**config.mk**
```make
export PLATFORM = ihp-sg13g2
export DESIGN_NAME = regfile_sequencer_flat
export DESIGN_NICKNAME = d
export VERILOG_FILES = /design/src/rtl/regfile_sequencer_if.sv /design/src/rtl/regfile_sequencer.sv /design/src/flat_wrapper.sv
export SDC_FILE = /design/constraint.sdc
export NUM_CORES = 1
export LEC_CHECK = 0
export BUFFER_PORTS_ARGS = -buffer_cell sg13g2_buf_4
export CAP_MARGIN = 30
export CELL_PAD_IN_SITES_DETAIL_PLACEMENT = 0
export CELL_PAD_IN_SITES_GLOBAL_PLACEMENT = 1
export CORE_ASPECT_RATIO = 1.4
export CORE_MARGIN = 20
export CORE_UTILIZATION = 36
export CTS_CLUSTER_SIZE = 7
export DETAILED_ROUTE_END_ITERATION = 10
export PLACE_DENSITY = 0.85
export SLEW_MARGIN = 15
export SYNTH_ARGS = -nofsm -noshare
export SYNTH_HDL_FRONTEND = slang
export SYNTH_SLANG_ARGS = --single-unit
```
**constraint.sdc**
```tcl
create_clock -name clk -period 1.8 [get_ports clk]
set_clock_uncertainty 0.2 [all_clocks]
set_input_delay 0.36 -clock clk [delete_from_list [all_inputs] [get_ports clk]]
set_output_delay 0.36 -clock clk [all_outputs]
set_load 0.01 [all_outputs]
```
**src/rtl/regfile_sequencer_if.sv**
```systemverilog
// ============================================================================
// Module      : regfile_sequencer_if
// Description : Decoder request, register-file port and ALU handshake bundle
//               for the tiny16 register-file sequencer.
// Revision    : 1.0 - initial release
// ============================================================================
`default_nettype none

interface regfile_sequencer_if #(
  parameter int DATA_W = 16,
  parameter int SEL_W  = 3
) ();

  // decoder request
  logic              req_valid;
  logic              req_ready;
  logic [SEL_W-1:0]  req_src;
  logic [SEL_W-1:0]  req_dst;
  logic              req_wb;

  // register file port
  logic [SEL_W-1:0]  rf_src_sel;
  logic [SEL_W-1:0]  rf_dst_sel;
  logic              rf_out_en;
  logic [DATA_W-1:0] rf_src;
  logic [DATA_W-1:0] rf_dst;
  logic              rf_in_en;
  logic [DATA_W-1:0] rf_in;

  // ALU handshake and status
  logic              op_valid;
  logic [DATA_W-1:0] op_a;
  logic [DATA_W-1:0] op_b;
  logic              res_valid;
  logic [DATA_W-1:0] res_data;
  logic              done;
  logic              err;

  modport master (
    input  req_valid, req_src, req_dst, req_wb,
    output req_ready,
    output rf_src_sel, rf_dst_sel, rf_out_en, rf_in_en, rf_in,
    input  rf_src, rf_dst,
    output op_valid, op_a, op_b,
    input  res_valid, res_data,
    output done, err
  );

  modport slave (
    output req_valid, req_src, req_dst, req_wb,
    input  req_ready,
    input  rf_src_sel, rf_dst_sel, rf_out_en, rf_in_en, rf_in,
    output rf_src, rf_dst,
    input  op_valid, op_a, op_b,
    output res_valid, res_data,
    input  done, err
  );

endinterface

`default_nettype wire

```
**src/rtl/regfile_sequencer.sv**
```systemverilog
// ============================================================================
// Module      : regfile_sequencer
// Description : Initiator for the tiny16 register-file port: read two operands,
//               hand them to the ALU, write the result back. One op in flight.
//               Optional macro REGSEQ_ZERO_R0_EN makes register 0 read as zero
//               and never be written.
// Revision    : 1.0 - initial release
// ============================================================================
`default_nettype none

module regfile_sequencer #(
  parameter int DATA_W  = 16,
  parameter int SEL_W   = 3,
  parameter int TIMEOUT = 255
) (
  input  wire logic         clk,
  input  wire logic         rst,
  regfile_sequencer_if.master bus
);

  typedef enum logic [2:0] {
    S_IDLE  = 3'd0,
    S_READ  = 3'd1,
    S_CAPT  = 3'd2,
    S_EXEC  = 3'd3,
    S_WRITE = 3'd4
  } state_t;

  // The counter only has to reach TIMEOUT-1; TIMEOUT of 0 disables the check.
  localparam int c_cnt_w = (TIMEOUT > 1) ? $clog2(TIMEOUT) : 1;
  localparam logic [c_cnt_w-1:0] c_cnt_last = c_cnt_w'((TIMEOUT > 0) ? TIMEOUT - 1 : 0);

  state_t              r_state;
  state_t              w_state_nxt;
  logic [SEL_W-1:0]    r_src;
  logic [SEL_W-1:0]    r_dst;
  logic                r_wb;
  logic [DATA_W-1:0]   r_op_a;
  logic [DATA_W-1:0]   r_op_b;
  logic [DATA_W-1:0]   r_result;
  logic [c_cnt_w-1:0]  r_cnt;

  logic                w_accept;
  logic                w_timeout;
  logic [DATA_W-1:0]   w_cap_a;
  logic [DATA_W-1:0]   w_cap_b;
  logic                w_wr_en;

  assign w_accept  = (r_state == S_IDLE) && bus.req_valid;
  assign w_timeout = (TIMEOUT != 0) && (r_state == S_EXEC) &&
                     !bus.res_valid && (r_cnt == c_cnt_last);

`ifdef REGSEQ_ZERO_R0_EN
  assign w_cap_a = (r_src == '0) ? '0 : bus.rf_src;
  assign w_cap_b = (r_dst == '0) ? '0 : bus.rf_dst;
  assign w_wr_en = r_wb && (r_dst != '0);
`else
  assign w_cap_a = bus.rf_src;
  assign w_cap_b = bus.rf_dst;
  assign w_wr_en = r_wb;
`endif

  always_ff @(posedge clk or posedge rst) begin
    if (rst) begin
      r_state <= S_IDLE;
    end else begin
      r_state <= w_state_nxt;
    end
  end

  always_comb begin
    w_state_nxt    = r_state;
    bus.req_ready  = 1'b0;
    bus.rf_out_en  = 1'b0;
    bus.op_valid   = 1'b0;
    bus.rf_in_en   = 1'b0;
    bus.done       = 1'b0;
    bus.err        = 1'b0;
    case (r_state)
      S_IDLE: begin
        // Held low while reset is asserted so every output reads 0 in reset.
        bus.req_ready = !rst;
        if (w_accept) begin
          w_state_nxt = S_READ;
        end
      end
      S_READ: begin
        bus.rf_out_en = 1'b1;
        w_state_nxt   = S_CAPT;
      end
      S_CAPT: begin
        w_state_nxt = S_EXEC;
      end
      S_EXEC: begin
        bus.op_valid = 1'b1;
        if (bus.res_valid) begin
          w_state_nxt = S_WRITE;
        end else if (w_timeout) begin
          bus.err     = 1'b1;
          w_state_nxt = S_IDLE;
        end
      end
      S_WRITE: begin
        bus.rf_in_en = w_wr_en;
        bus.done     = 1'b1;
        w_state_nxt  = S_IDLE;
      end
      default: begin
        w_state_nxt = S_IDLE;
      end
    endcase
  end

  always_ff @(posedge clk or posedge rst) begin
    if (rst) begin
      r_src    <= '0;
      r_dst    <= '0;
      r_wb     <= 1'b0;
      r_op_a   <= '0;
      r_op_b   <= '0;
      r_result <= '0;
    end else begin
      if (w_accept) begin
        r_src <= bus.req_src;
        r_dst <= bus.req_dst;
        r_wb  <= bus.req_wb;
      end
      if (r_state == S_CAPT) begin
        r_op_a <= w_cap_a;
        r_op_b <= w_cap_b;
      end
      if ((r_state == S_EXEC) && bus.res_valid) begin
        r_result <= bus.res_data;
      end
    end
  end

  // Counts EXEC cycles spent without a result; idle outside EXEC.
  always_ff @(posedge clk or posedge rst) begin
    if (rst) begin
      r_cnt <= '0;
    end else if ((r_state == S_EXEC) && !bus.res_valid) begin
      r_cnt <= r_cnt + 1'b1;
    end else begin
      r_cnt <= '0;
    end
  end

  assign bus.rf_src_sel = r_src;
  assign bus.rf_dst_sel = r_dst;
  assign bus.rf_in      = r_result;
  assign bus.op_a       = r_op_a;
  assign bus.op_b       = r_op_b;

endmodule

`default_nettype wire

```
**src/flat_wrapper.sv**
```systemverilog
// flat-port wrapper written by rule: the top's interface ports become plain ports
module regfile_sequencer_flat 
#(
  parameter int DATA_W  = 16,
  parameter int SEL_W   = 3,
  parameter int TIMEOUT = 255
)
  (clk, rst, bus_req_valid, bus_req_src, bus_req_dst, bus_req_wb, bus_req_ready, bus_rf_src_sel, bus_rf_dst_sel, bus_rf_out_en, bus_rf_in_en, bus_rf_in, bus_rf_src, bus_rf_dst, bus_op_valid, bus_op_a, bus_op_b, bus_res_valid, bus_res_data, bus_done, bus_err);
  regfile_sequencer_if #(.DATA_W(DATA_W), .SEL_W(SEL_W)) bus_i ();
  input  wire logic clk;
  input  wire logic rst;
  input wire logic [$bits(bus_i.req_valid)-1:0] bus_req_valid;
  input wire logic [$bits(bus_i.req_src)-1:0] bus_req_src;
  input wire logic [$bits(bus_i.req_dst)-1:0] bus_req_dst;
  input wire logic [$bits(bus_i.req_wb)-1:0] bus_req_wb;
  output wire logic [$bits(bus_i.req_ready)-1:0] bus_req_ready;
  output wire logic [$bits(bus_i.rf_src_sel)-1:0] bus_rf_src_sel;
  output wire logic [$bits(bus_i.rf_dst_sel)-1:0] bus_rf_dst_sel;
  output wire logic [$bits(bus_i.rf_out_en)-1:0] bus_rf_out_en;
  output wire logic [$bits(bus_i.rf_in_en)-1:0] bus_rf_in_en;
  output wire logic [$bits(bus_i.rf_in)-1:0] bus_rf_in;
  input wire logic [$bits(bus_i.rf_src)-1:0] bus_rf_src;
  input wire logic [$bits(bus_i.rf_dst)-1:0] bus_rf_dst;
  output wire logic [$bits(bus_i.op_valid)-1:0] bus_op_valid;
  output wire logic [$bits(bus_i.op_a)-1:0] bus_op_a;
  output wire logic [$bits(bus_i.op_b)-1:0] bus_op_b;
  input wire logic [$bits(bus_i.res_valid)-1:0] bus_res_valid;
  input wire logic [$bits(bus_i.res_data)-1:0] bus_res_data;
  output wire logic [$bits(bus_i.done)-1:0] bus_done;
  output wire logic [$bits(bus_i.err)-1:0] bus_err;
  assign bus_i.req_valid = bus_req_valid;
  assign bus_i.req_src = bus_req_src;
  assign bus_i.req_dst = bus_req_dst;
  assign bus_i.req_wb = bus_req_wb;
  assign bus_req_ready = bus_i.req_ready;
  assign bus_rf_src_sel = bus_i.rf_src_sel;
  assign bus_rf_dst_sel = bus_i.rf_dst_sel;
  assign bus_rf_out_en = bus_i.rf_out_en;
  assign bus_rf_in_en = bus_i.rf_in_en;
  assign bus_rf_in = bus_i.rf_in;
  assign bus_i.rf_src = bus_rf_src;
  assign bus_i.rf_dst = bus_rf_dst;
  assign bus_op_valid = bus_i.op_valid;
  assign bus_op_a = bus_i.op_a;
  assign bus_op_b = bus_i.op_b;
  assign bus_i.res_valid = bus_res_valid;
  assign bus_i.res_data = bus_res_data;
  assign bus_done = bus_i.done;
  assign bus_err = bus_i.err;
  regfile_sequencer #(.DATA_W(DATA_W), .SEL_W(SEL_W), .TIMEOUT(TIMEOUT)) u_core (.clk(clk), .rst(rst), .bus(bus_i));
endmodule
```
**ihp-sg13g2_excerpts/config.mk**
```make
# Excerpt of ihp-sg13g2/config.mk
# A value set with ?= is a default, which the design's own settings replace.
export DONT_USE_CELLS += \
sg13g2_lgcp_1 \
sg13g2_sighold \
sg13g2_slgcp_1 \
sg13g2_dfrbp_2
export IO_PLACER_V ?= Metal2
export IO_PLACER_H ?= Metal3
export MIN_ROUTING_LAYER    ?= Metal2
export MAX_ROUTING_LAYER    ?= Metal5
```
**ihp-sg13g2_excerpts/tech.lef**
```lef
# Excerpt of ihp-sg13g2/lef/sg13g2_tech.lef
LAYER Metal2
  TYPE ROUTING ;
  DIRECTION VERTICAL ;
  PITCH 0.48 ;
  WIDTH 0.20 ;
END Metal2
LAYER Metal3
  TYPE ROUTING ;
  DIRECTION HORIZONTAL ;
  PITCH 0.42 ;
  WIDTH 0.20 ;
END Metal3
LAYER Metal4
  TYPE ROUTING ;
  DIRECTION VERTICAL ;
  PITCH 0.48 ;
  WIDTH 0.20 ;
END Metal4
LAYER Metal5
  TYPE ROUTING ;
  DIRECTION HORIZONTAL ;
  PITCH 0.42 ;
  WIDTH 0.20 ;
END Metal5
# Excerpt of ihp-sg13g2/lef/sg13g2_stdcell.lef
SITE CoreSite
  CLASS CORE ;
  SIZE 0.48 BY 3.78 ;
END CoreSite
```
**ihp-sg13g2_excerpts/setRC.tcl**
```tcl
# Excerpt of ihp-sg13g2/setRC.tcl
# Resistance in kohm and capacitance in pF, per um of wire. Final timing uses extracted values instead.
set_layer_rc -layer Metal2 -resistance 2.53519E-03 -capacitance 1.69121E-04
set_layer_rc -layer Metal3 -resistance 1.54329E-03 -capacitance 1.82832E-04
set_layer_rc -layer Metal4 -resistance 6.31424E-04 -capacitance 1.66454E-04
set_layer_rc -layer Metal5 -resistance 6.84051E-04 -capacitance 8.57431E-05
set_wire_rc -signal -resistance 2.07259E-03 -capacitance 1.73072E-04
set_wire_rc -clock -resistance 2.48603E-03 -capacitance 1.44812E-04
```
**ihp-sg13g2_excerpts/cells.lib**
```liberty
/* An excerpt, not the whole library; the values are those that the flow read. It holds, for a
   selection of cell families, the type with the most instances after synthesis of run 1. Some cells
   of the worst setup path after layout of run 1 are included. Delay tables are given for some arcs
   of that path. Everything else is left out. */
/* ihp-sg13g2/lib/sg13g2_stdcell_typ_1p20V_25C.lib */
library (sg13g2_stdcell_typ_1p20V_25C) {
  delay_model : table_lookup;
  capacitive_load_unit (1,pf);
  leakage_power_unit : "1pW";
  time_unit : "1ns";
  voltage_unit : "1V";
  nom_temperature : 25;
  nom_voltage : 1.2;
  operating_conditions (sg13g2_stdcell_typ_1p20V_25C) {
    process : 1;
    temperature : 25;
    voltage : 1.2;
  }
  lu_table_template (TIMING_DELAY_7x7ds1) {
    variable_1 : input_net_transition;
    variable_2 : total_output_net_capacitance;
  }
  cell (sg13g2_dfrbpq_1) {
    area : 48.9888;
    cell_leakage_power : 510.516;
    pin (Q) {
      direction : "output";
      function : "IQ";
      timing () {
        related_pin : "CLK";
        timing_sense : non_unate;
        timing_type : rising_edge;
        cell_rise (TIMING_DELAY_7x7ds1) {
          index_1 ("0.0186, 0.0966, 0.174, 0.3294, 0.6408, 1.263, 2.5074");
          index_2 ("0.001, 0.0234, 0.039, 0.0648, 0.108, 0.18, 0.3");
          values ( \
            "0.156312, 0.221556, 0.264872, 0.336742, 0.456284, 0.655461, 0.98727", \
            "0.193883, 0.259702, 0.303134, 0.374646, 0.494267, 0.693571, 1.02603", \
            "0.219552, 0.28525, 0.328671, 0.400172, 0.519756, 0.718981, 1.05283", \
            "0.258003, 0.323679, 0.367198, 0.438686, 0.558207, 0.75734, 1.0894", \
            "0.313349, 0.378983, 0.422406, 0.494019, 0.613563, 0.812697, 1.14462", \
            "0.389671, 0.455303, 0.498808, 0.570266, 0.689911, 0.889149, 1.22102", \
            "0.492522, 0.55849, 0.601935, 0.673454, 0.793027, 0.992345, 1.32417" \
          );
        }
      }
    }
    pin (CLK) {
      direction : "input";
      capacitance : 0.00276968;
    }
    pin (D) {
      direction : "input";
      capacitance : 0.00141962;
    }
    pin (RESET_B) {
      direction : "input";
      capacitance : 0.00508666;
    }
    ff (IQ,IQN) {
      clear : "RESET_B'";
      clocked_on : "CLK";
      next_state : "D";
    }
  }
  cell (sg13g2_mux2_1) {
    area : 18.144;
    cell_leakage_power : 246.339;
    pin (X) {
      direction : "output";
      function : "(!S*A0)+(S*A1)";
    }
    pin (A0) {
      direction : "input";
      capacitance : 0.00278055;
    }
    pin (A1) {
      direction : "input";
      capacitance : 0.00288461;
    }
    pin (S) {
      direction : "input";
      capacitance : 0.00505031;
    }
  }
  cell (sg13g2_nand3_1) {
    area : 9.072;
    pin (Y) {
      direction : "output";
      function : "!(A*B*C)";
      timing () {
        related_pin : "A";
        timing_sense : negative_unate;
        timing_type : combinational;
        cell_fall (TIMING_DELAY_7x7ds1) {
          index_1 ("0.0186, 0.0966, 0.174, 0.3294, 0.6408, 1.263, 2.5074");
          index_2 ("0.001, 0.0234, 0.039, 0.0648, 0.108, 0.18, 0.3");
          values ( \
            "0.0439296, 0.180243, 0.273306, 0.426913, 0.684112, 1.11264, 1.82685", \
            "0.0694206, 0.217081, 0.310674, 0.464647, 0.722055, 1.15111, 1.86538", \
            "0.0856332, 0.252329, 0.347774, 0.502035, 0.759518, 1.18809, 1.90242", \
            "0.108146, 0.311207, 0.416124, 0.575859, 0.834069, 1.2623, 1.97746", \
            "0.140848, 0.401689, 0.527262, 0.708536, 0.98259, 1.41476, 2.12781", \
            "0.187646, 0.531913, 0.692326, 0.915855, 1.23504, 1.70455, 2.43509", \
            "0.254861, 0.712685, 0.926169, 1.21319, 1.61689, 2.17871, 2.99382" \
          );
        }
      }
    }
    pin (A) {
      direction : "input";
      capacitance : 0.00287977;
    }
    pin (B) {
      direction : "input";
      capacitance : 0.00300949;
    }
    pin (C) {
      direction : "input";
      capacitance : 0.00297917;
    }
  }
  cell (sg13g2_nor2_1) {
    area : 7.2576;
    cell_leakage_power : 82.9235;
    pin (Y) {
      direction : "output";
      function : "!(A+B)";
    }
    pin (A) {
      direction : "input";
      capacitance : 0.00304068;
    }
    pin (B) {
      direction : "input";
      capacitance : 0.00291906;
    }
  }
  cell (sg13g2_nor4_2) {
    area : 21.7728;
    pin (Y) {
      direction : "output";
      function : "!(A+B+C+D)";
      timing () {
        related_pin : "B";
        timing_sense : negative_unate;
        timing_type : combinational;
        cell_rise (TIMING_DELAY_7x7ds1) {
          index_1 ("0.0186, 0.0966, 0.174, 0.3294, 0.6408, 1.263, 2.5074");
          index_2 ("0.001, 0.0468, 0.078, 0.1296, 0.216, 0.36, 0.6");
          values ( \
            "0.106402, 0.381209, 0.565723, 0.870422, 1.38039, 2.23012, 3.64633", \
            "0.131772, 0.407908, 0.592791, 0.898184, 1.40872, 2.25888, 3.6756", \
            "0.148284, 0.429142, 0.614416, 0.91995, 1.43094, 2.28123, 3.69725", \
            "0.171035, 0.469407, 0.655678, 0.961455, 1.47611, 2.32276, 3.73989", \
            "0.198486, 0.541047, 0.735455, 1.04524, 1.55715, 2.40812, 3.82583", \
            "0.229612, 0.652975, 0.869757, 1.19948, 1.724, 2.5772, 3.99471", \
            "0.283305, 0.82364, 1.08197, 1.45514, 2.02385, 2.90841, 4.33699" \
          );
        }
      }
    }
    pin (A) {
      direction : "input";
      capacitance : 0.00575888;
    }
    pin (B) {
      direction : "input";
      capacitance : 0.00571716;
    }
    pin (C) {
      direction : "input";
      capacitance : 0.00567206;
    }
    pin (D) {
      direction : "input";
      capacitance : 0.00553397;
    }
  }
}
```
# Word level (Yosys, flattened, before mapping)
# Cells that the tools add are included.
# op_classes
muxes	13
eq_ne	7
reduce_logical	8
addsub	1
# ops
operator	n
one-hot mux 3 bit (4 select lines)	1
2-to-1 mux 3 bit	3
adder 8 x 1 -> 8 bit, second input constant	1
== test 8 bit, second input constant	1
2-to-1 mux 1 bit	8
2-to-1 mux 8 bit	1
== test 3 x 2 -> 1 bit, second input constant	2
logical AND 1 bit	4
== test 3 x 1 -> 1 bit, second input constant	1
== test 3 bit, second input constant	1
zero test 3 bit	1
!= test 3 x 2 -> 1 bit, second input constant	1
zero test 1 bit	2
!= test 2 x 1 -> 1 bit, second input constant	1
AND reduction 2 bit	1
# word_totals
reg_bits	66
out_inout_bits	60

# Longest topological paths before layout
# Gate-level depths: netlist of run 1.
# logic_depth
depth_word	6
depth_mapped	5
mapped_depth_nobuf	3

# Least setup slack after synthesis of run 1
# No wires, ideal clock.
# synth_path
path_type	flip-flop to output port
from	register u_core.r_state[1]
to	output port bus_err
stages_incl_launch_ff	6
path_buffers	2
setup_slack_ns	0.502
arrival_ns	0.738
path_cell_list	dfrbpq_1 > buf_8 > nand3b_1 > nand2b_1 > buf_1 > nor2b_1
# synth_via
elab_chain_cells	6
# synth_lines
element	line_no	rtl
start, declared	regfile_sequencer.sv:33	state_t r_state;
start signal, assigned	regfile_sequencer.sv:67	r_state <= w_state_nxt;
== test 3 x 2 -> 1 bit (*)	regfile_sequencer.sv:50, regfile_sequencer.sv:79	
logical AND 1 bit	regfile_sequencer.sv:50	assign w_timeout = (TIMEOUT != 0) && (r_state == S_EXEC) &&
logical AND 1 bit	regfile_sequencer.sv:51	!bus.res_valid && (r_cnt == c_cnt_last);
2-to-1 mux 1 bit	regfile_sequencer.sv:98	end else if (w_timeout) begin
2-to-1 mux 1 bit	regfile_sequencer.sv:96	if (bus.res_valid) begin
2-to-1 mux 1 bit (*)	regfile_sequencer.sv:79	case (r_state)
end, declared	flat_wrapper.sv:30	output wire logic [$bits(bus_i.err)-1:0] bus_err;
# Every way passes the cells marked *; elsewhere a longest branch is shown, timed or not.

# Worst setup path in the final report of run 1
# layout_path
from	register u_core.r_cnt[4]
to	output port bus_err
# layout_via
elab_chain_cells	5
# layout_lines
element	line_no	rtl
start, declared	regfile_sequencer.sv:41	logic [c_cnt_w-1:0] r_cnt;
start signal, assigned	regfile_sequencer.sv:143	r_cnt <= r_cnt + 1'b1;
== test 8 bit	regfile_sequencer.sv:51	
logical AND 1 bit	regfile_sequencer.sv:51	
2-to-1 mux 1 bit	regfile_sequencer.sv:98	
2-to-1 mux 1 bit	regfile_sequencer.sv:96	
2-to-1 mux 1 bit	regfile_sequencer.sv:79	
# Every way passes these cells.

# The excerpt's cells in the synthesized netlist of run 1
# synth_cells_by_type
cell	n	area_um2
dfrbpq_1	66	3233.3
mux2_1	56	1016.1
nor2_1	7	50.8
nand3_1	3	27.2
other types (19)	46	455.4
total	178	4782.8

# Slew, load and delay along the final worst setup path of run 1
# With extracted wires. A load is pins plus wire; the timer also models wire resistance, so a delay can differ from the table's value at that load.
# layout_path_start
path_type	flip-flop to output port
launch_clk_at_ns	0.3278
# layout_path_arcs
cell	pins	edges	input_wire_delay_ns	in_slew_ns	fanout	load_cap_pF	arc_delay_ns	out_arrival_ns
dfrbpq_1	CLK -> Q	rise -> rise	0.0000	0.0319	4	0.0170	0.2094	0.5372
nand3_1	A -> Y	rise -> fall	0.0001	0.0770	3	0.0150	0.1535	0.6908
nor4_2	B -> Y	fall -> rise	0.0002	0.1474	2	0.0092	0.1925	0.8835
nor2b_1	B_N -> Y	rise -> rise	0.0001	0.1414	1	0.0044	0.1380	1.0216
buf_4	A -> X	rise -> rise	0.0000	0.0642	1	0.0127	0.1048	1.1264
# layout_capture
arrival_ns	1.1266
required_time_ns	1.2400
setup_slack_ns	0.1134

==> impl_metrics.json, run 1 <==
{
  "path_clk_slew_ps": 30,
  "reg2reg_depth": 5,
  "violations": "fanout limit",
  "gp_congestion": 0.580,
  "path_cells": "nand3_1 -> nor4_2 -> nor2b_1 -> buf_4",
  "drt-initial-drc-count": 51,
  "p_leak_nw": 408,
  "grt_pass1_vias": 2029,
  "postRouteAntennaNets": 0,
  "power_density_mw_per_mm2": 810,
  "cp-startpoint": "u_core.r_cnt[4]",
  "cp_max_fo": 4,
  "firstDrtPassIters": 4,
  "dpl_cell_area_mm2": 0.00656,
  "metal2_length_um": 5820,
  "grt_use_total_pct": 6.09,
  "synth_comb_area_leader": "multiplexers",
  "grt_max_degree": 17,
  "numClockSinks": 66,
  "vias": 1911,
  "start_util_pct": 37.3,
  "cts_buffer_depth": 2,
  "timing.final.crit_period_ps": 1690,
  "synth_cell_types": 23,
  "outcome": "finished with violations",
  "drv_slew": 0,
  "worstMarginPinSlew_ps": 412,
  "cts_max_level": 4,
  "root_buffer": "buf_4",
  "avgSynthCellArea_um2": 26.9,
  "r2r-start": "u_core.r_state[1]",
  "areaGrowthSynthToFinish_pct": 58.0,
  "setup_violations": 0,
  "worstPathArrival_ps": 1130,
  "chipHeight_um": 176,
  "timing.slew.headroom_pct": 83.6,
  "yosys.area_share.simple_pct": 5.42,
  "muxShareOfSynthArea_pct": 21.2,
  "syn-cell-area_mm2": 0.00478,
  "path_class": "reg2out",
  "numCtsBuffers": 17,
  "dr_wl_metal3_um": 4520,
  "synth-xor-area-share_pct": 1.21,
  "wl_metal4_um": 9,
  "grt_overflow": 0,
  "stdcell_area_mm2": 0.00756,
  "tap_cells": 0,
  "fp.dieArea_mm2": 0.0242,
  "hp-class": "in2reg",
  "fin_crit_sh_pct": 93.7,
  "drt-total-wl_um": 10300,
  "cts_tree": "built",
  "max_freq_mhz": 593,
  "cp-endpoint": "bus_err",
  "insertion_delay_ps": 330,
  "drc": 0,
  "antenna_cells": 0,
  "critPathLaunchType": "register",
  "critPathRequiredTime_ps": 1240,
  "viasPerCell": 5.15,
  "drv_fanout": 1,
  "ir_drop_mv": 8.42,
  "wire_per_inst_um": 27.9,
  "hold_viol": 0,
  "port_buffers": 118,
  "setup_tns_ps": 0,
  "antenna_found_initial": 0,
  "fill_cells": 626,
  "multi_input_area_mm2": 0.00143,
  "final_common_cell": "buf_4",
  "r2r_setup_slack_ps": 330,
  "regArea_mm2": 0.00323,
  "drive_gt1_share_pct": 38.3,
  "cp-end-kind": "primary output",
  "grt_pass1_wl_um": 15500,
  "hold_ws_ps": 22.6,
  "final_nets": 418,
  "ios": 119,
  "min_path_cells": 2,
  "cp_slowest_stage_delay_ps": 210,
  "slowest_stage": "dfrbpq_1",
  "row_count": 35,
  "reg2reg_to": "u_core.bus.rf_in[0]",
  "syn_inst": 178,
  "core_mm2": 0.0128,
  "total_power_mw": 6.12,
  "synth_compound_gate_area_share_pct": 1.71,
  "cap_violations": 0,
  "ys_seq_area_share_pct": 67.6,
  "dp_hpwl_um": 8230,
  "ys_ff_latch": 66,
  "layout_common_cells": "119 x buf_4, 66 x dfrbpq_1, 56 x mux2_1",
  "yosys_warnings": 1,
  "die_w_um": 137,
  "synth_nets": 237,
  "utilization_pct": 58.9
}
-- power breakdown --
group	switching (mW)	internal, mW
logic	0.637	1.24
clock network	0.416	0.692
registers	0.246	2.89
total	1.30	4.82
-- critical path: cells and delay by family, from the launching register on --
family / cells / cell delay (ps)
simple gates: 3 / 480
flops: 1 / 210
buf+inv: 1 / 100
-- cell families (layout without fill, tap and decap cells) --
logic type,Yosys count,after routing
simple gates,28,28
mux,56,56
buf+inv,15,208
flops,66,66
compound gates,9,9
xor+xnor,4,4
-- repair_timing --
item	in CTS	in global routing
endpoints found under the setup margin	1	1
endpoints found under the hold margin	0	30
hold buffers	0	30
setup buffers	0	3
pin swaps	0	3
resized for setup	1	1
-- how the worst min path moves through the flow --
stage | from | slack (ps) | endpoint
after detailed placement | u_core.r_cnt[7] | 110 | u_core.r_cnt[7]
after global routing | bus_res_data[11] | 0.2 | u_core.bus.rf_in[11]
after CTS | bus_rf_src[3] | 4 | u_core.bus.op_a[3]
after global placement | u_core.r_cnt[7] | 100 | u_core.r_cnt[7]
final | bus_req_src[2] | 20 | u_core.bus.rf_src_sel[2]
after floorplan | u_core.r_cnt[7] | 90 | u_core.r_cnt[7]
-- synth_stat cells (all sizes together) --
library cell  count  area [um2]
a21oi             3        27.2
and2              1        9.07
buf               8        96.2
dfrbpq           66        3230
inv               7        38.1
mux2             56        1020
nand2             3        21.8
nand2b            2        18.1
nand3             3        27.2
nand3b            3        38.1
nand4             1        10.9
nor2              8        61.7
nor2b             1        9.07
nor3              2        18.1
nor4              1        10.9
o21ai             6        54.4
or2               1        9.07
or3               2        25.4
xnor2             2        29.0
xor2              2        29.0
-- flip-flops by register name, summed over array words and instances, names as in the netlist --
| signal | count |
|---|---|
| u_core.bus.rf_in | 16 |
| u_core.bus.rf_dst_sel | 3 |
| u_core.r_state | 3 |
| u_core.r_wb | 1 |
| u_core.bus.rf_src_sel | 3 |
| u_core.bus.op_b | 16 |
| u_core.bus.op_a | 16 |
| u_core.r_cnt | 8 |
-- per-stage QoR --
stage	worst slack, ps	instances
5_1_grt	-9.76	371
3_3_place_gp	374	307
6_report	113	371
3_5_place_dp	357	307
2_1_floorplan	461	178
4_1_cts	51.0	338
-- routing by layer --
layer | global-route usage (%) | share of wire (%) | up-vias
Metal2 | 15.5 | 56 | 862
Metal4 | 0 | 0.087 | 0
Metal3 | 9.65 | 44 | 2
Metal1 | - | - | 1047
Metal5 | 0 | 0 | -
-- final cells by class --
type | count | area share (%)
timing repair buffer | 170 | 31.5
clock buffer | 17 | 5.19
clock inverter | 14 | 1.01
multi-input combinational | 97 | 18.9
sequential | 66 | 42.8
inverter | 7 | 0.528
Note: power is estimated with default switching activity, not from simulation.
==> run 2: changes to the inputs <==
--- a/config.mk
+++ b/config.mk
@@ -7,3 +7,2 @@
 export LEC_CHECK = 0
-export BUFFER_PORTS_ARGS = -buffer_cell sg13g2_buf_4
 export CAP_MARGIN = 30
@@ -13,6 +12,7 @@
 export CORE_MARGIN = 20
-export CORE_UTILIZATION = 36
+export CORE_UTILIZATION = 44
 export CTS_CLUSTER_SIZE = 7
 export DETAILED_ROUTE_END_ITERATION = 10
-export PLACE_DENSITY = 0.85
+export DONT_BUFFER_PORTS = 1
+export PLACE_DENSITY = 0.83
 export SLEW_MARGIN = 15
==> constraint.sdc (replaced) <==
create_clock -name clk -period 1.8 [get_ports clk]
set_clock_uncertainty 0.2 [all_clocks]
set_input_delay 0.09 -clock clk [delete_from_list [all_inputs] [get_ports clk]]
set_output_delay 0.09 -clock clk [all_outputs]
set_load 0.01 [all_outputs]
==> impl_metrics.json, run 2 (synthesis results as in run 1) <==
{
  "chipHeight_um": 163,
  "place_ws_ps": 353,
  "ios": 119,
  "hp-class": "in2out",
  "row_count": 31,
  "antenna_found_initial": 0,
  "critPathTopFamily": "buffers and inverters",
  "r2r-start": "u_core.r_state[1]",
  "cap_violations": 0,
  "multi_input_area_mm2": 0.00142,
  "path_class": "reg2reg",
  "dp_hpwl_um": 7670,
  "drt-initial-drc-count": 82,
  "cp_slowest_stage_delay_ps": 380,
  "violations": "fanout limit",
  "drv_slew": 0,
  "worstPathArrival_ps": 1570,
  "areaGrowthSynthToFinish_pct": 36.3,
  "fill_cells": 441,
  "timing.final.crit_period_ps": 1570,
  "cts_tree": "built",
  "setup_tns_ps": 0,
  "wl_metal4_um": 110,
  "grt_pass1_wl_um": 15300,
  "final_nets": 339,
  "tap_cells": 0,
  "p_leak_nw": 303,
  "drt-total-wl_um": 10700,
  "critPathRequiredTime_ps": 1810,
  "viasPerCell": 5.94,
  "path_clk_slew_ps": 30,
  "final_common_cell": "dlygate4sd3_1",
  "fin_crit_sh_pct": 86.9,
  "worstMarginPinSlew_ps": 381,
  "cp-startpoint": "u_core.r_state[1]",
  "dr.max_layer_used": "Metal4",
  "regArea_mm2": 0.00323,
  "gp_congestion": 0.555,
  "postRouteAntennaNets": 0,
  "cts_max_level": 4,
  "cts_buffer_depth": 2,
  "critPathBufInv": 2,
  "grt_pass1_vias": 1854,
  "setup_violations": 0,
  "cp-end-kind": "register",
  "antenna_cells": 0,
  "dr_wl_metal3_um": 4220,
  "layout_setup_ws_ps": 235,
  "cp_max_fo": 8,
  "grt_overflow": 0,
  "layout_common_cells": "73 x dlygate4sd3_1, 66 x dfrbpq_1, 56 x mux2_1",
  "start_util_pct": 46.5,
  "grt_max_degree": 17,
  "max_freq_mhz": 639,
  "root_buffer": "buf_4",
  "outcome": "finished with violations",
  "power_density_mw_per_mm2": 872,
  "metal2_length_um": 6410,
  "die_w_um": 128,
  "ir_drop_mv": 4.38,
  "insertion_delay_ps": 320,
  "vias": 1734,
  "drc": 0,
  "hold_ws_ps": 33.6,
  "wire_per_inst_um": 36.8,
  "port_buffers": 0,
  "numCtsBuffers": 17,
  "core_mm2": 0.0103,
  "hold_start": "rst",
  "hold_viol": 0,
  "slowest_stage": "dlygate4sd3_1",
  "rsz0062_at_grt": "false",
  "firstDrtPassIters": 4,
  "drive_gt1_share_pct": 7.88,
  "critPathLaunchType": "register",
  "drv_fanout": 1,
  "timing.slew.headroom_pct": 84.8,
  "fp.dieArea_mm2": 0.0209,
  "path_cells": "nand3b_1 -> nor2_2 -> buf_4 -> mux2_1 -> dlygate4sd3_1",
  "ctsResizeCount": 0,
  "numClockSinks": 66,
  "grt_use_total_pct": 7.13
}
[run 2: changes by cell type in the layout (fill, tap and decap cells not counted), sizes merged]
cell | before | now
buf | 157 | 35
dlygate4sd3 | 30 | 73
[run 2: worst reg2reg max path: stages, from the launching register on]
cell           delay (ps)
dfrbpq_1              260
nand3b_1              180
nor2_2                110
buf_4                 150
mux2_1                170
dlygate4sd3_1         380
[run 2: routing by layer]
layer,GRT usage (%),up-vias
Metal1,-,894
Metal2,20.0,828
Metal3,9.69,12
Metal4,0,0
Metal5,0,-
[run 2: layout make-up]
type                       count  area share, %
clock inverter                14           1.17
multi-input combinational     97           21.7
clock buffer                  17           6.01
timing repair buffer          91           20.9
sequential                    66           49.6
inverter                       7          0.585
[run 2: final timing paths]
check | endpoint | slack, ps | depth (start not counted)
worst max-delay path | u_core.bus.rf_in[9] | 230 | 5
worst max register to register | u_core.bus.rf_in[9] | 230 | 5
worst min register to register | u_core.r_cnt[0] | 120 | 1
min in group asynchronous | u_core.bus.op_a[2] | 310 | 2
max in group asynchronous | u_core.bus.rf_dst_sel[1] | 490 | 5
worst min-delay path | bus_req_ready | 30 | 1
[run 2: stage by stage]
stage / cell area, um2 / total power, mW / utilization [%] / instances
floorplan: 4780 / 4.01 / - / 178
global placement: 4840 / 4.23 / 47.0 / 186
detailed placement: 4840 / 4.29 / 47.0 / 187
CTS: 6500 / 5.71 / 63.2 / 291
global route: 6520 / 5.93 / 63.3 / 292
finish: 6520 / 5.69 / 63.3 / 292
[run 2: what timing repair did]
action | 4_1_cts | 5_1_grt
hold buffers | 73 | 0
setup endpoints to repair | 0 | 5
hold endpoints to repair | 77 | 0
setup buffers | 0 | 1
[run 2: power by group]
group	internal (mW)	total, mW	switching (mW)
registers	2.90	3.37	0.471
logic	0.847	1.20	0.354
clock network	0.692	1.12	0.424
==> run 3: changes to the inputs <==
- CAP_MARGIN: 30 -> 20
- CORE_UTILIZATION: 44 -> 49
- PLACE_DENSITY: 0.83 -> 0.88
- clock period: 1.8 -> 1.74 ns (I/O delays scaled with it)
==> impl_metrics.json, run 3 (synthesis results as in run 1) <==
{
  "multi_input_area_mm2": 0.00142,
  "timing.final.crit_period_ps": 1630,
  "tap_cells": 0,
  "worstPathArrival_ps": 1640,
  "worstMarginPinSlew_ps": 343,
  "chipHeight_um": 157,
  "layout_common_cells": "71 x dlygate4sd3_1, 66 x dfrbpq_1, 56 x mux2_1",
  "rsz0062_at_grt": "false",
  "fin_crit_sh_pct": 93.5,
  "p_leak_nw": 251,
  "path_clk_slew_ps": 30,
  "setup_violations": 0,
  "dp_hpwl_um": 7790,
  "drive_gt1_share_pct": 7.19,
  "hold_viol": 0,
  "grt_pass1_wl_um": 16400,
  "drv_slew": 0,
  "numCtsBuffers": 17,
  "row_count": 30,
  "root_buffer": "buf_4",
  "final_common_cell": "dlygate4sd3_1",
  "areaGrowthSynthToFinish_pct": 35.4,
  "cp_slowest_stage_delay_ps": 390,
  "antenna_found_initial": 0,
  "drt-initial-drc-count": 113,
  "drt-total-wl_um": 11400,
  "cts_tree": "built",
  "outcome": "finished with violations",
  "cp-end-kind": "register",
  "insertion_delay_ps": 330,
  "stdcell_area_mm2": 0.00648,
  "ir_drop_mv": 7.29,
  "gp_congestion": 0.617,
  "drc": 0,
  "core_mm2": 0.00942,
  "cp_max_fo": 8,
  "wire_per_inst_um": 39.2,
  "critPathRequiredTime_ps": 1750,
  "violations": "fanout limit",
  "timing.slew.headroom_pct": 86.3,
  "vias": 1849,
  "ctsResizeCount": 0,
  "cts_max_level": 4,
  "grt_pass1_vias": 1918,
  "grt_use_total_pct": 8.33,
  "dpl_cell_area_mm2": 0.00483,
  "ios": 119,
  "regArea_mm2": 0.00323,
  "postRouteAntennaNets": 0,
  "antenna_cells": 0,
  "critPathBufInv": 2,
  "power_density_mw_per_mm2": 913,
  "final_nets": 339,
  "slowest_stage": "dlygate4sd3_1",
  "grt_overflow": 0,
  "max_freq_mhz": 615,
  "fill_cells": 371,
  "fp.dieArea_mm2": 0.0194,
  "die_w_um": 124,
  "drv_fanout": 1,
  "cts_buffer_depth": 2,
  "path_class": "reg2reg",
  "port_buffers": 0,
  "cap_violations": 0,
  "start_util_pct": 50.8,
  "critPathLaunchType": "register",
  "grt_max_degree": 17,
  "setup_tns_ps": 0,
  "numClockSinks": 66,
  "path_cells": "nand3b_1 -> nor2_2 -> buf_4 -> mux2_1 -> dlygate4sd3_1",
  "hp-class": "in2out",
  "firstDrtPassIters": 4,
  "viasPerCell": 6.33,
  "critPathTopFamily": "buffers and inverters"
}
-- run 3: area by class of cell --
class,count,area share (%)
Clock buffer,17,6.05
Clock inverter,14,1.18
Inverter,7,0.588
Multi-Input combinational cell,97,21.9
Sequential cell,66,49.9
Timing Repair Buffer,91,20.4
-- run 3: power breakdown --
group	switching (mW)	internal (mW)	total (mW)
Clock	0.452	0.716	1.17
Combinational	0.388	0.843	1.23
Sequential	0.515	3.00	3.51
Total	1.36	4.56	5.91
-- run 3: repair_timing --
| action | CTS | global route |
|---|---|---|
| hold buffers | 71 | 0 |
| setup buffers | 0 | 1 |
| setup endpoints to repair | 0 | 7 |
| endpoints found under the hold margin | 70 | 0 |
-- run 3: through the flow --
| step | cells | utilization, % | power (mW) | hold WS (ps) | setup slack (ps) |
|---|---|---|---|---|---|
| after CTS | 291 | 68.6 | 5.88 | 23.8 | 76.9 |
| after global placement | 189 | 51.3 | 4.37 | 16.9 | 391 |
| after global routing | 292 | 68.8 | 6.14 | 24.9 | 22.6 |
| final | 292 | 68.8 | 5.91 | 21.4 | 113 |
| after floorplan | 178 | - | 4.15 | 12.7 | 90.8 |
| after detailed placement | 189 | 51.3 | 4.44 | 17.4 | 281 |
-- run 3: worst paths after layout --
| path | startpoint | endpoint | slack, ps | cells past startpoint |
|---|---|---|---|---|
| worst max-delay path | u_core.r_state[1] | u_core.bus.rf_in[11] | 110 | 5 |
| worst min-delay path | rst | bus_req_ready | 20 | 1 |
| worst max register to register | u_core.r_state[1] | u_core.bus.rf_in[11] | 110 | 5 |
| worst min register to register | u_core.r_cnt[7] | u_core.r_cnt[7] | 130 | 2 |
| max in group asynchronous | rst | u_core.r_cnt[0] | 560 | 4 |
| min in group asynchronous | rst | u_core.bus.rf_in[10] | 240 | 2 |
-- run 3: per-layer routing --
layer / track usage, % / wire length [um] / vias up
Metal1: - / - / 898
Metal2: 23.5 / 6670 / 890
Metal3: 11.1 / 4270 / 61
Metal4: 0.676 / 503 / 0
Metal5: 0 / 0 / -
